**src/rtl/idx_set_builder.sv**
```systemverilog
// idx_set_builder: rebuilds a WIDTH-bit set vector from a stream of bit
// indices (one beat per set bit, in_last marks the final beat). The finished
// set is presented with its population count and sticky duplicate /
// out-of-range flags, and held until the consumer takes it.
//
// Handshake rule for both sides: a beat transfers on a rising edge of ck
// where valid and ready are both 1; the sender keeps valid and payload
// stable until then, and ready never depends combinationally on valid.
module idx_set_builder #(
   parameter  int WIDTH = 16,
   localparam int IDXW  = $clog2(WIDTH)
) (
   input  logic              ck,
   input  logic              rst_n,
   input  logic              in_vld,
   output logic              in_rdy,
   input  logic [IDXW-1:0]   in_idx,
   input  logic              in_last,
   output logic              out_vld,
   input  logic              out_rdy,
   output logic [WIDTH-1:0]  out_mask,
   output logic [IDXW:0]     out_cnt,
   output logic              out_dup,
   output logic              out_oob
);

   localparam logic [1:0] ST_IDLE  = 2'd0;
   localparam logic [1:0] ST_ACCUM = 2'd1;
   localparam logic [1:0] ST_HOLD  = 2'd2;

   // WIDTH expressed in the index width plus one, so indices past a
   // non-power-of-two width can be recognised.
   localparam logic [IDXW:0] WIDTH_C = (IDXW+1)'(WIDTH);

   logic [1:0]       state_q, state_d;
   logic [WIDTH-1:0] mask_q,  mask_d;
   logic [IDXW:0]    cnt_q,   cnt_d;
   logic             dup_q,   dup_d;
   logic             oob_q,   oob_d;

   logic             accept;
   logic             hold;
   logic             is_oob;
   logic             is_dup;
   logic [WIDTH-1:0] onehot;

   // Beat classification and next-state / accumulator update.
   always_comb begin
      hold    = (state_q == ST_HOLD);
      accept  = in_vld && !hold;
      // An out-of-range index shifts the one past the top and decodes to zero.
      onehot  = WIDTH'(1) << in_idx;
      is_oob  = ({1'b0, in_idx} >= WIDTH_C);
      is_dup  = !is_oob && (|(mask_q & onehot));

      state_d = state_q;
      mask_d  = mask_q;
      cnt_d   = cnt_q;
      dup_d   = dup_q;
      oob_d   = oob_q;

      case (state_q)
         ST_IDLE, ST_ACCUM: begin
            if (accept) begin
               if (is_oob) begin
                  oob_d = 1'b1;
               end else if (is_dup) begin
                  dup_d = 1'b1;
               end else begin
                  mask_d = mask_q | onehot;
                  // Only clear bits are counted, so the count tops out at WIDTH.
                  cnt_d  = cnt_q + (IDXW+1)'(1);
               end
               state_d = in_last ? ST_HOLD : ST_ACCUM;
            end
         end
         ST_HOLD: begin
            if (out_rdy) begin
               // Set consumed: start the next one from an empty accumulator.
               mask_d  = '0;
               cnt_d   = '0;
               dup_d   = 1'b0;
               oob_d   = 1'b0;
               state_d = ST_IDLE;
            end
         end
         default: begin
            state_d = ST_IDLE;
         end
      endcase
   end

   // State and accumulator registers; reset discards any partial or held set.
   always_ff @(posedge ck or negedge rst_n) begin
      if (!rst_n) begin
         state_q <= ST_IDLE;
         mask_q  <= '0;
         cnt_q   <= '0;
         dup_q   <= 1'b0;
         oob_q   <= 1'b0;
      end else begin
         state_q <= state_d;
         mask_q  <= mask_d;
         cnt_q   <= cnt_d;
         dup_q   <= dup_d;
         oob_q   <= oob_d;
      end
   end

   // Outputs read zero unless a completed set is being held.
   always_comb begin
      in_rdy   = !hold;
      out_vld  = hold;
      out_mask = hold ? mask_q : '0;
      out_cnt  = hold ? cnt_q  : '0;
      out_dup  = hold ? dup_q  : 1'b0;
      out_oob  = hold ? oob_q  : 1'b0;
   end

endmodule
```
**config.mk**
```make
export PLATFORM = asap7
export DESIGN_NAME = idx_set_builder
export DESIGN_NICKNAME = d
export VERILOG_FILES = /design/src/rtl/idx_set_builder.sv
export SDC_FILE = /design/constraint.sdc
export NUM_CORES = 1
export LEC_CHECK = 0
export ABC_AREA = 1
export BUFFER_PORTS_ARGS = -buffer_cell BUFx2_ASAP7_75t_R
export CORE_MARGIN = 0.5
export CORE_UTILIZATION = 54
export CORNER = BC
export CTS_CLUSTER_DIAMETER = 15
export DETAILED_ROUTE_END_ITERATION = 10
export HOLD_SLACK_MARGIN = 6.0
export PLACE_DENSITY_LB_ADDON = 0.25
export SLEW_MARGIN = 20
export SYNTH_ARGS = -nofsm -noshare
export SYNTH_HDL_FRONTEND = slang
export SYNTH_SLANG_ARGS = --single-unit
```
**constraint.sdc**
```tcl
# times in ps, capacitances in fF
create_clock -name ck -period 230 [get_ports ck]
set_clock_uncertainty 15 [all_clocks]
set_input_delay 34.5 -clock ck [delete_from_list [all_inputs] [get_ports ck]]
set_output_delay 34.5 -clock ck [all_outputs]
set_load 2 [all_outputs]
```
==> results.py, run 1 <==
metrics = {
    "sta": {
        "fin_crit_ps": 221,
        "drv_slew": 0,
        "hold_viol_final": 0,
        "tightest_slew_ps": 84.2,
        "fin_crit_sh_pct": 96.2,
        "relSlewSlack_pct": 73.7,
        "rsz0062_at_grt": "false",
        "setup_viol": 0,
        "max_freq_mhz": 4520,
    },
    "layout": {
        "final_util_pct": 66.2,
        "drive_gt1_share_pct": 38.8,
        "final_cell_mix": "42 x BUFx2, 29 x NOR2x1, 28 x INVx1",
        "final_cells": 433,
        "finalInstanceArea_sq_um": 46.9,
        "mostFrequentLayoutCell": "BUFx2",
        "area_delta_synth_final_pct": 19.0,
        "finalNetCount": 381,
        "diodes": 0,
        "fillCellCount": 406,
    },
    "logic_synthesis": {
        "synth_area_leaders": "DFFASRHQNx1 23%, NAND3x2 9.6%, NAND3x1 9.3%",
        "synthXorXnorAreaFrac_pct": 0,
        "synth.distinct_cells": 29,
        "synth_comb_area_leader": "simple AND/OR/NAND/NOR gates",
        "syn_area_sq_um": 39.5,
        "synthAdderAreaFrac_pct": 0,
        "synth-compound-area-share_pct": 13.0,
        "ys_ff_latch": 24,
        "ys_seq_area_share_pct": 23.1,
        "avgSynthCellArea_sq_um": 0.137,
        "synth_cells": 289,
        "yosys.area_share.simple_pct": 52.6,
        "yosysTopAreaCell": "DFFASRHQNx1",
        "ys_warn_count": 1,
        "synth_top_area_share_pct": 23.1,
    },
    "worst_setup_path": {
        "rrSetupSlack_ps": 11,
        "cp_num_buf_inv": 5,
        "max_stage_delay_ps": 51,
        "cp_max_fo": 9,
        "worst_setup_path_start_kind": "flip-flop",
        "cp_num_cells": 7,
        "ff2ff_path_depth": 9,
        "critPathKind": "reg -> out",
        "regToRegEndpoint": "mask_q[9]$_DFFE_PN0P_",
        "cp_top_family": "buffers and inverters",
        "critPathRequiredTime_ps": 181,
        "crit_chain": "INVx2 -> NOR2x2 -> BUFx6f -> INVx2 -> BUFx6f -> NOR2x1 -> BUFx2",
        "slowest_stage": "DFFASRHQNx1",
        "end_kind": "output port",
        "cp.arrival_ps": 172,
        "r2r_start": "state_q[1]$_DFFE_PN0P_",
    },
    "die": {
        "rows": 31,
        "io_pins": 34,
        "fp.dieH_um": 9.55,
        "fp.dieW_um": 9.55,
        "core-area_sq_um": 71.0,
        "start_util_pct": 55.6,
        "die_area_sq_um": 91.2,
    },
    "global_route": {
        "grt_overflow": 0,
        "grt_pass1_wl_um": 1170,
        "grt_pass1_vias": 2506,
        "grt_use_total_pct": 10.4,
        "grt_max_degree": 25,
    },
    "routing": {
        "wl_um": 722,
        "wl_m2_um": 281,
        "first_pass_iters": 2,
        "dr_wl_m4_um": 54,
        "wire_per_inst_um": 1.67,
        "antenna_left": 0,
        "vias_per_cell": 6.24,
        "vias": 2704,
        "drc": 0,
        "first_iter_violations": 37,
        "wl_m3_um": 374,
    },
    "clock_tree": {
        "cts_buffers": 3,
        "cts_sinks": 24,
        "cts-root-buf": "BUFx2",
        "clk_latency_ps": 38,
        "clk_pin_slew_ps": 32,
        "cts_tree": "built",
        "cts_buffer_depth": 2,
        "htreeDepth": 1,
    },
    "power": {
        "p_leak_nw": 27.6,
        "cellPowerDensity_nw_per_um2": 23000,
        "total_power_mw": 1.08,
        "vdd_drop_max_mv": 4.64,
    },
    "placed_design": {
        "placed_cell_area_sq_um": 45.5,
        "dp_hpwl_um": 544,
        "port_buffers": 32,
        "dp.cells": 419,
        "gp_congestion": 0.542,
    },
    "job": {
        "max_cap_violations": 0,
    },
    "worst_hold_path": {
        "hold_class": "in -> async",
    },
    "status": {
        "outcome": "completed",
    },
}
==> area by class of cell <==
| cell class | instances | area [sq um] | area share, % |
|---|---|---|---|
| clock buffers | 4 | 0.394 | 0.839 |
| inverters | 35 | 1.76 | 3.76 |
| multi-input cells | 207 | 25.9 | 55.2 |
| flip-flops and latches | 24 | 9.10 | 19.4 |
| well taps | 62 | 1.81 | 3.85 |
| tie cells | 25 | 1.09 | 2.33 |
| repair buffers | 76 | 6.90 | 14.7 |
==> sequential cells by signal, indices dropped and copies added, names as in the netlist <==
register,cells
mask_q,16
state_q,2
dup_q,1
cnt_q,5
==> worst register-to-register path, stage delays in order, from the launching register on <==
cell and delay (ps):
DFFASRHQNx1 49, BUFx3 18, INVx2 9, NOR2x1 8, AO21x1 18, AO21x1 19, INVx1 11, BUFx6f 25
NAND3x1 26, NAND2x2 9
==> per-layer routing <==
metal  track usage, %  vias to the layer above  part of all wire, %
M5               2.25                        0                  1.8
M3               21.7                      128                   52
M1                  -                     1061                    -
M4               1.47                       19                  7.5
M2               24.9                     1496                   39
M7                  0                        -                    0
M6                  0                        0                    0
==> how the worst max path moves through the flow <==
stage	slack [ps]	start	end
floorplan	0.3	state_q[0]$_DFFE_PN0P_	mask_q[0]$_DFFE_PN0P_
global placement	-8	in_idx[1]	mask_q[7]$_DFFE_PN0P_
detailed placement	-8	in_idx[1]	mask_q[7]$_DFFE_PN0P_
CTS	1	state_q[0]$_DFFE_PN0P_	out_dup
global route	1	state_q[0]$_DFFE_PN0P_	out_dup
finish	9	state_q[0]$_DFFE_PN0P_	out_dup
==> report_power, final <==
group | switching, mW | total, mW | leakage [nW] | internal [mW]
clock network | 0.0530 | 0.0905 | 0.283 | 0.0376
logic | 0.432 | 0.710 | 24.8 | 0.278
registers | 0.0452 | 0.279 | 2.60 | 0.234
==> synth_stat cells, drive strengths merged <==
library cell / instances
OAI21: 22
INV: 35
NAND2: 45
AND4: 2
NOR3: 12
OA21: 9
AO21: 11
AND2: 9
BUF: 21
NAND3: 36
OA211: 1
NOR2: 31
TIELO: 1
DFFASRHQN: 24
AND3: 24
AO32: 1
TIEHI: 1
AOI21: 4
==> kinds of logic (layout without fill, tap and decap cells) <==
logic type             Yosys count  after routing
other                            2             25
AOI/OAI and AO/OA               48             48
DFF                             24             24
buffers and inverters           56            115
and+or+nand+nor                159            159
==> stage by stage <==
stage | worst slack (ps) | hold slack (ps) | setup TNS (ps)
after floorplan | 0.283 | 2.60 | 0
after global placement | -8.40 | 25.7 | -130
after detailed placement | -8.12 | 26.2 | -140
after CTS | 0.965 | 11.1 | 0
after global routing | 0.970 | 10.9 | 0
final | 8.66 | 8.26 | 0
==> timing repair <==
item                                    in CTS  in global routing
setup buffers                                1                  2
gates resized for setup                      6                  1
endpoints found under the setup margin       9                 11
hold buffers                                 7                  0
hold endpoints to repair                    27                  0
No activity file was read; power rests on OpenSTA's default activity.
==> run 2, diff against run 1 <==
--- a/config.mk
+++ b/config.mk
@@ -8,13 +8,14 @@
 export ABC_AREA = 1
 export BUFFER_PORTS_ARGS = -buffer_cell BUFx2_ASAP7_75t_R
 export CORE_MARGIN = 0.5
-export CORE_UTILIZATION = 54
+export CORE_UTILIZATION = 55
 export CORNER = BC
+export CTS_BUF_LIST = BUFx4_ASAP7_75t_R BUFx8_ASAP7_75t_R
 export CTS_CLUSTER_DIAMETER = 15
 export DETAILED_ROUTE_END_ITERATION = 10
 export HOLD_SLACK_MARGIN = 6.0
 export PLACE_DENSITY_LB_ADDON = 0.25
-export SLEW_MARGIN = 20
+export SLEW_MARGIN = 30
 export SYNTH_ARGS = -nofsm -noshare
 export SYNTH_HDL_FRONTEND = slang
 export SYNTH_SLANG_ARGS = --single-unit
==> run 2 against run 1 <==
Combinational power is essentially flat. Cell count shrank 0.23%. Utilization grew 0.28 points. Non-clock buffer count is the same. Worst hold slack gained 1.3 ps. Cell area shrank 0.22%. Via count shrank 0.78%. Die area shrank 1.6%. Largest power group unchanged.
==> results.py, run 2 (same netlist as run 1, synthesis figures left out) <==
metrics = {
    "sta": {
        "fin_ws_ps": 6.65,
        "fin_crit_sh_pct": 97.1,
        "rsz0062_at_grt": "false",
        "max_freq_mhz": 4480,
        "setup_tns_ps": 0,
        "whs_ps": 9.52,
        "fin_crit_ps": 223,
        "setup_viol": 0,
        "drv_slew": 0,
        "relSlewSlack_pct": 73.3,
        "hold_viol_final": 0,
        "tightest_slew_ps": 85.5,
    },
    "worst_setup_path": {
        "crit_chain": "BUFx3 -> INVx2 -> BUFx6f -> AND3x1 -> BUFx2",
        "max_stage_delay_ps": 45,
        "worst_setup_path_start_kind": "flip-flop",
        "critPathLaunch": "state_q[1]$_DFFE_PN0P_",
        "cp_max_fo": 24,
        "end_kind": "output port",
        "critPathKind": "reg -> out",
        "cp.arrival_ps": 174,
        "r2r_start": "state_q[1]$_DFFE_PN0P_",
        "slowest_stage": "DFFASRHQNx1",
        "critPathRequiredTime_ps": 181,
    },
    "layout": {
        "finalNetCount": 381,
        "diodes": 0,
        "final_cell_mix": "39 x BUFx2, 29 x INVx1, 29 x NOR2x1",
        "largest_reg_flops": 16,
        "area_delta_synth_final_pct": 18.7,
        "mostFrequentLayoutCell": "BUFx2",
        "largest_register": "mask_q",
        "drive_gt1_share_pct": 38.4,
        "reg_top3": "mask_q x16, cnt_q x5, state_q x2",
        "final_cells": 432,
    },
    "global_route": {
        "grt_pass1_wl_um": 1190,
        "grt_max_degree": 25,
        "grt_use_total_pct": 10.3,
        "use_m3_pct": 22.9,
        "grt_overflow": 0,
        "use_m4_pct": 1.25,
        "use_m2_pct": 23.4,
        "grt-busiest-layer": "M2",
        "grt_pass1_vias": 2662,
    },
    "clock_tree": {
        "cts_sinks": 24,
        "htreeDepth": 1,
        "cts_buffer_depth": 2,
        "cts_buffers": 3,
        "cts_tree": "built",
        "cts-root-buf": "BUFx4",
        "clk_pin_slew_ps": 21,
        "clk_latency_ps": 41,
    },
    "power": {
        "p_leak_nw": 27.5,
        "vdd_drop_max_mv": 5.48,
        "total_power_mw": 1.07,
        "p_comb_share_pct": 66.1,
        "p_switching_mw": 0.527,
        "internal-power_mw": 0.543,
        "swShare_pct": 49.3,
        "pwr-share-seq_pct": 26.1,
        "p_clk_share_pct": 7.8,
        "cellPowerDensity_nw_per_um2": 22800,
    },
    "routing": {
        "vias": 2683,
        "drc": 0,
        "wl_um": 715,
        "first_pass_iters": 4,
        "antenna_left": 0,
        "vias_per_cell": 6.21,
        "first_iter_violations": 32,
        "wire_per_inst_um": 1.66,
    },
    "placed_design": {
        "gp_congestion": 0.548,
        "dp.cells": 421,
        "port_buffers": 32,
        "dp_hpwl_um": 540,
        "dp_slack_ps": -7.43,
    },
    "die": {
        "fp.dieH_um": 9.47,
        "rows": 31,
        "start_util_pct": 56.0,
        "fp.dieW_um": 9.47,
        "die_area_sq_um": 89.7,
        "io_pins": 34,
        "core-area_sq_um": 70.5,
    },
    "worst_hold_path": {
        "hold_class": "in -> async",
    },
    "job": {
        "max_cap_violations": 0,
    },
    "status": {
        "outcome": "completed",
    },
}
run 2: cell types whose count changed in the layout (fill, tap and decap cells not counted), sizes merged:
cell  delta
BUF      -1
run 2: layout make-up:
type,count,area [sq um]
sequential,24,9.10
timing repair buffer,76,6.90
tie,25,1.09
multi-input combinational,207,25.9
inverter,35,1.75
tap,62,1.81
clock buffer,3,0.306
fill,389,23.7
run 2: layer usage:
metal | up-vias | wire length [um]
M4 | 17 | 49
M6 | 0 | 0
M7 | - | 0
M1 | 1059 | -
M3 | 109 | 381
M5 | 0 | 10
M2 | 1498 | 273
run 2: per-stage QoR:
step	area, sq um	utilization, %
after global routing	46.8	66.4
after CTS	46.8	66.4
final	46.8	66.4
after floorplan	40.5	-
after detailed placement	45.9	65.2
after global placement	45.9	65.2
run 2: what timing repair did:
item                       4_1_cts  5_1_grt
gates resized for setup          0        0
setup endpoints to repair        2        0
hold buffers                     7        0
hold endpoints to repair        27        0
setup buffers                    2        0
run 2: worst max-delay path: cells and delay by family (launching register included):
kind	cells	cell delay (ps)
simple gates	1	22
buf+inv	4	62
flops	1	45
run 2: power by group through the flow:
stage / logic, mW / clock network, mW / registers, mW
floorplan: 0.615 / 0 / 0.282
global placement: 0.698 / 0 / 0.284
detailed placement: 0.704 / 0 / 0.285
CTS: 0.710 / 0.0819 / 0.280
global route: 0.735 / 0.0851 / 0.283
finish: 0.708 / 0.0832 / 0.279
run 2: final timing paths:
check	endpoint	slack, ps	depth (start not counted)
worst max-delay path	out_mask[9]	7	5
min in group ck	dup_q$_DFFE_PN0P_	11	4
worst min register to register	dup_q$_DFFE_PN0P_	26	1
worst min-delay path	dup_q$_DFFE_PN0P_	10	3
max in group asynchronous	mask_q[4]$_DFFE_PN0P_	170	3
worst max register to register	mask_q[10]$_DFFE_PN0P_	14	9
==> run 3, diff against run 2 <==
--- a/config.mk
+++ b/config.mk
@@ -8,7 +8,7 @@
 export ABC_AREA = 1
 export BUFFER_PORTS_ARGS = -buffer_cell BUFx2_ASAP7_75t_R
 export CORE_MARGIN = 0.5
-export CORE_UTILIZATION = 55
+export CORE_UTILIZATION = 60
 export CORNER = BC
 export CTS_BUF_LIST = BUFx4_ASAP7_75t_R BUFx8_ASAP7_75t_R
 export CTS_CLUSTER_DIAMETER = 15
==> constraint.sdc (replaced) <==
# times in ps, capacitances in fF
create_clock -name ck -period 280 [get_ports ck]
set_clock_uncertainty 15 [all_clocks]
set_input_delay 42 -clock ck [delete_from_list [all_inputs] [get_ports ck]]
set_output_delay 42 -clock ck [all_outputs]
set_load 2 [all_outputs]
==> run 3 against run 2 <==
Cell area is 6.8% lower. Sequential power shrank 18%. Clock-buffer cell count stayed put. Cell count is 7.6% lower. Die area is 7.5% lower. Flip-flop and latch count stayed put. Via count down 3.5%. Highest routed layer unchanged.
==> results.py, run 3 (same netlist as run 1, synthesis figures left out) <==
metrics = {
    "status": {
        "outcome": "completed",
    },
    "sta": {
        "hold_viol_final": 0,
        "fin_crit_ps": 273,
        "setup_tns_ps": 0,
        "fin_crit_sh_pct": 97.7,
        "max_freq_mhz": 3660,
        "tightest_slew_ps": 87.2,
        "relSlewSlack_pct": 72.7,
        "drv_slew": 0,
        "rsz0062_at_grt": "false",
        "setup_viol": 0,
    },
    "routing": {
        "vias": 2589,
        "wire_per_inst_um": 1.73,
        "first_iter_violations": 47,
        "drc": 0,
        "antenna_left": 0,
        "wl_um": 689,
        "first_pass_iters": 3,
        "vias_per_cell": 6.49,
    },
    "worst_setup_path": {
        "worst_setup_path_start_kind": "flip-flop",
        "cp_top_family": "buffers and inverters",
        "rrSetupSlack_ps": 45,
        "cp.arrival_ps": 216,
        "slowest_stage": "DFFASRHQNx1",
        "critPathRequiredTime_ps": 223,
        "r2r_start": "state_q[1]$_DFFE_PN0P_",
        "ff2ff_path_depth": 7,
        "cpMostUsedCell": "BUFx3",
        "critPathLaunch": "state_q[1]$_DFFE_PN0P_",
        "regToRegEndpoint": "mask_q[9]$_DFFE_PN0P_",
        "cp_num_cells": 6,
        "critPathKind": "reg -> out",
        "crit_chain": "BUFx3 -> NOR2x2 -> BUFx3 -> INVx1 -> NOR2x1 -> BUFx2",
        "cp_num_buf_inv": 4,
        "crit_end": "out_dup",
        "end_kind": "output port",
        "max_stage_delay_ps": 46,
        "cp_max_fo": 17,
    },
    "layout": {
        "largest_reg_flops": 16,
        "finalInstanceArea_sq_um": 43.7,
        "largest_register": "mask_q",
        "area_delta_synth_final_pct": 10.6,
        "drive_gt1_share_pct": 32.8,
        "diodes": 0,
        "finalNetCount": 352,
        "final_cell_mix": "35 x BUFx2, 30 x INVx1, 29 x NOR2x1",
        "reg_top3": "mask_q x16, cnt_q x5, state_q x2",
        "mostFrequentLayoutCell": "BUFx2",
    },
    "die": {
        "start_util_pct": 62.6,
        "core-area_sq_um": 63.0,
        "die_area_sq_um": 83.0,
        "fp.dieW_um": 9.11,
        "rows": 29,
        "io_pins": 34,
        "fp.dieH_um": 9.11,
    },
    "worst_hold_path": {
        "hold_path_depth": 3,
        "hold_class": "in -> reg",
    },
    "power": {
        "vdd_drop_max_mv": 3.76,
        "total_power_mw": 0.848,
        "p_leak_nw": 24.2,
        "cellPowerDensity_nw_per_um2": 19400,
    },
    "job": {
        "max_cap_violations": 0,
    },
    "clock_tree": {
        "cts_sinks": 24,
        "cts_buffers": 3,
        "htreeDepth": 1,
        "cts-root-buf": "BUFx4",
        "cts_tree": "built",
        "cts_setup_buffers": 0,
        "cts_resized": 0,
        "clk_pin_slew_ps": 22,
        "clk_latency_ps": 41,
        "cts_buffer_depth": 2,
    },
    "global_route": {
        "grt_pass1_wl_um": 1150,
        "grt_overflow": 0,
        "grt_use_total_pct": 11.2,
        "grt_pass1_vias": 2494,
        "grt_max_degree": 25,
    },
    "placed_design": {
        "dp_hpwl_um": 501,
        "gp_congestion": 0.541,
        "placed_cell_area_sq_um": 43.1,
        "port_buffers": 32,
    },
}
-- run 3: changes by cell type in the layout (fill, tap and decap cells not counted) --
cell	change
INVx2	-1
BUFx3	-15
BUFx2	-4
INVx1	+1
BUFx6f	-10
-- run 3: metal layers --
metal | up-vias | GRT usage [%] | wire (um)
M1 | 1002 | - | -
M3 | 153 | 23.8 | 356
M5 | 0 | 2.52 | 14
M6 | 0 | 0 | 0
M7 | - | 0 | 0
M2 | 1415 | 26.3 | 255
M4 | 19 | 1.49 | 63
-- run 3: report_power, final --
part / internal [mW] / leakage, nW / switching, mW
registers: 0.192 / 2.60 / 0.0374
logic: 0.203 / 21.4 / 0.347
clock network: 0.0261 / 0.228 / 0.0415
-- run 3: layout make-up --
| type | count | area, sq um |
|---|---|---|
| Multi-Input combinational cell | 207 | 25.9 |
| Inverter | 35 | 1.74 |
| Tap cell | 58 | 1.69 |
| Tie cell | 25 | 1.09 |
| Sequential cell | 24 | 9.10 |
| Timing Repair Buffer | 47 | 3.83 |
| Clock buffer | 3 | 0.306 |
| Fill cell | 368 | 19.3 |
-- run 3: tightest hold or removal path: stages --
cell     delay [ps]
BUFx2            11
AND3x1           18
AOI21x1           6
-- run 3: what timing repair did --
action,CTS,global route
hold endpoints to repair,25,0
setup endpoints to repair,0,0
hold buffers,3,0
-- run 3: metrics by stage --
step	cells	hold WS (ps)	util, %	worst slack [ps]
finish	399	6.06	69.3	6.56
global route	399	6.15	69.3	1.37
CTS	399	7.10	69.3	9.09
detailed placement	393	26.0	68.5	11.7
global placement	393	25.6	68.5	14.0
floorplan	312	10.1	-	45.3
-- run 3: worst min-delay path by stage --
stage	startpoint	endpoint
after global placement	dup_q$_DFFE_PN0P_	dup_q$_DFFE_PN0P_
after CTS	out_rdy	dup_q$_DFFE_PN0P_
after detailed placement	dup_q$_DFFE_PN0P_	dup_q$_DFFE_PN0P_
after floorplan	rst_n	cnt_q[0]$_DFFE_PN0P_
after global routing	out_rdy	dup_q$_DFFE_PN0P_
final	out_rdy	dup_q$_DFFE_PN0P_
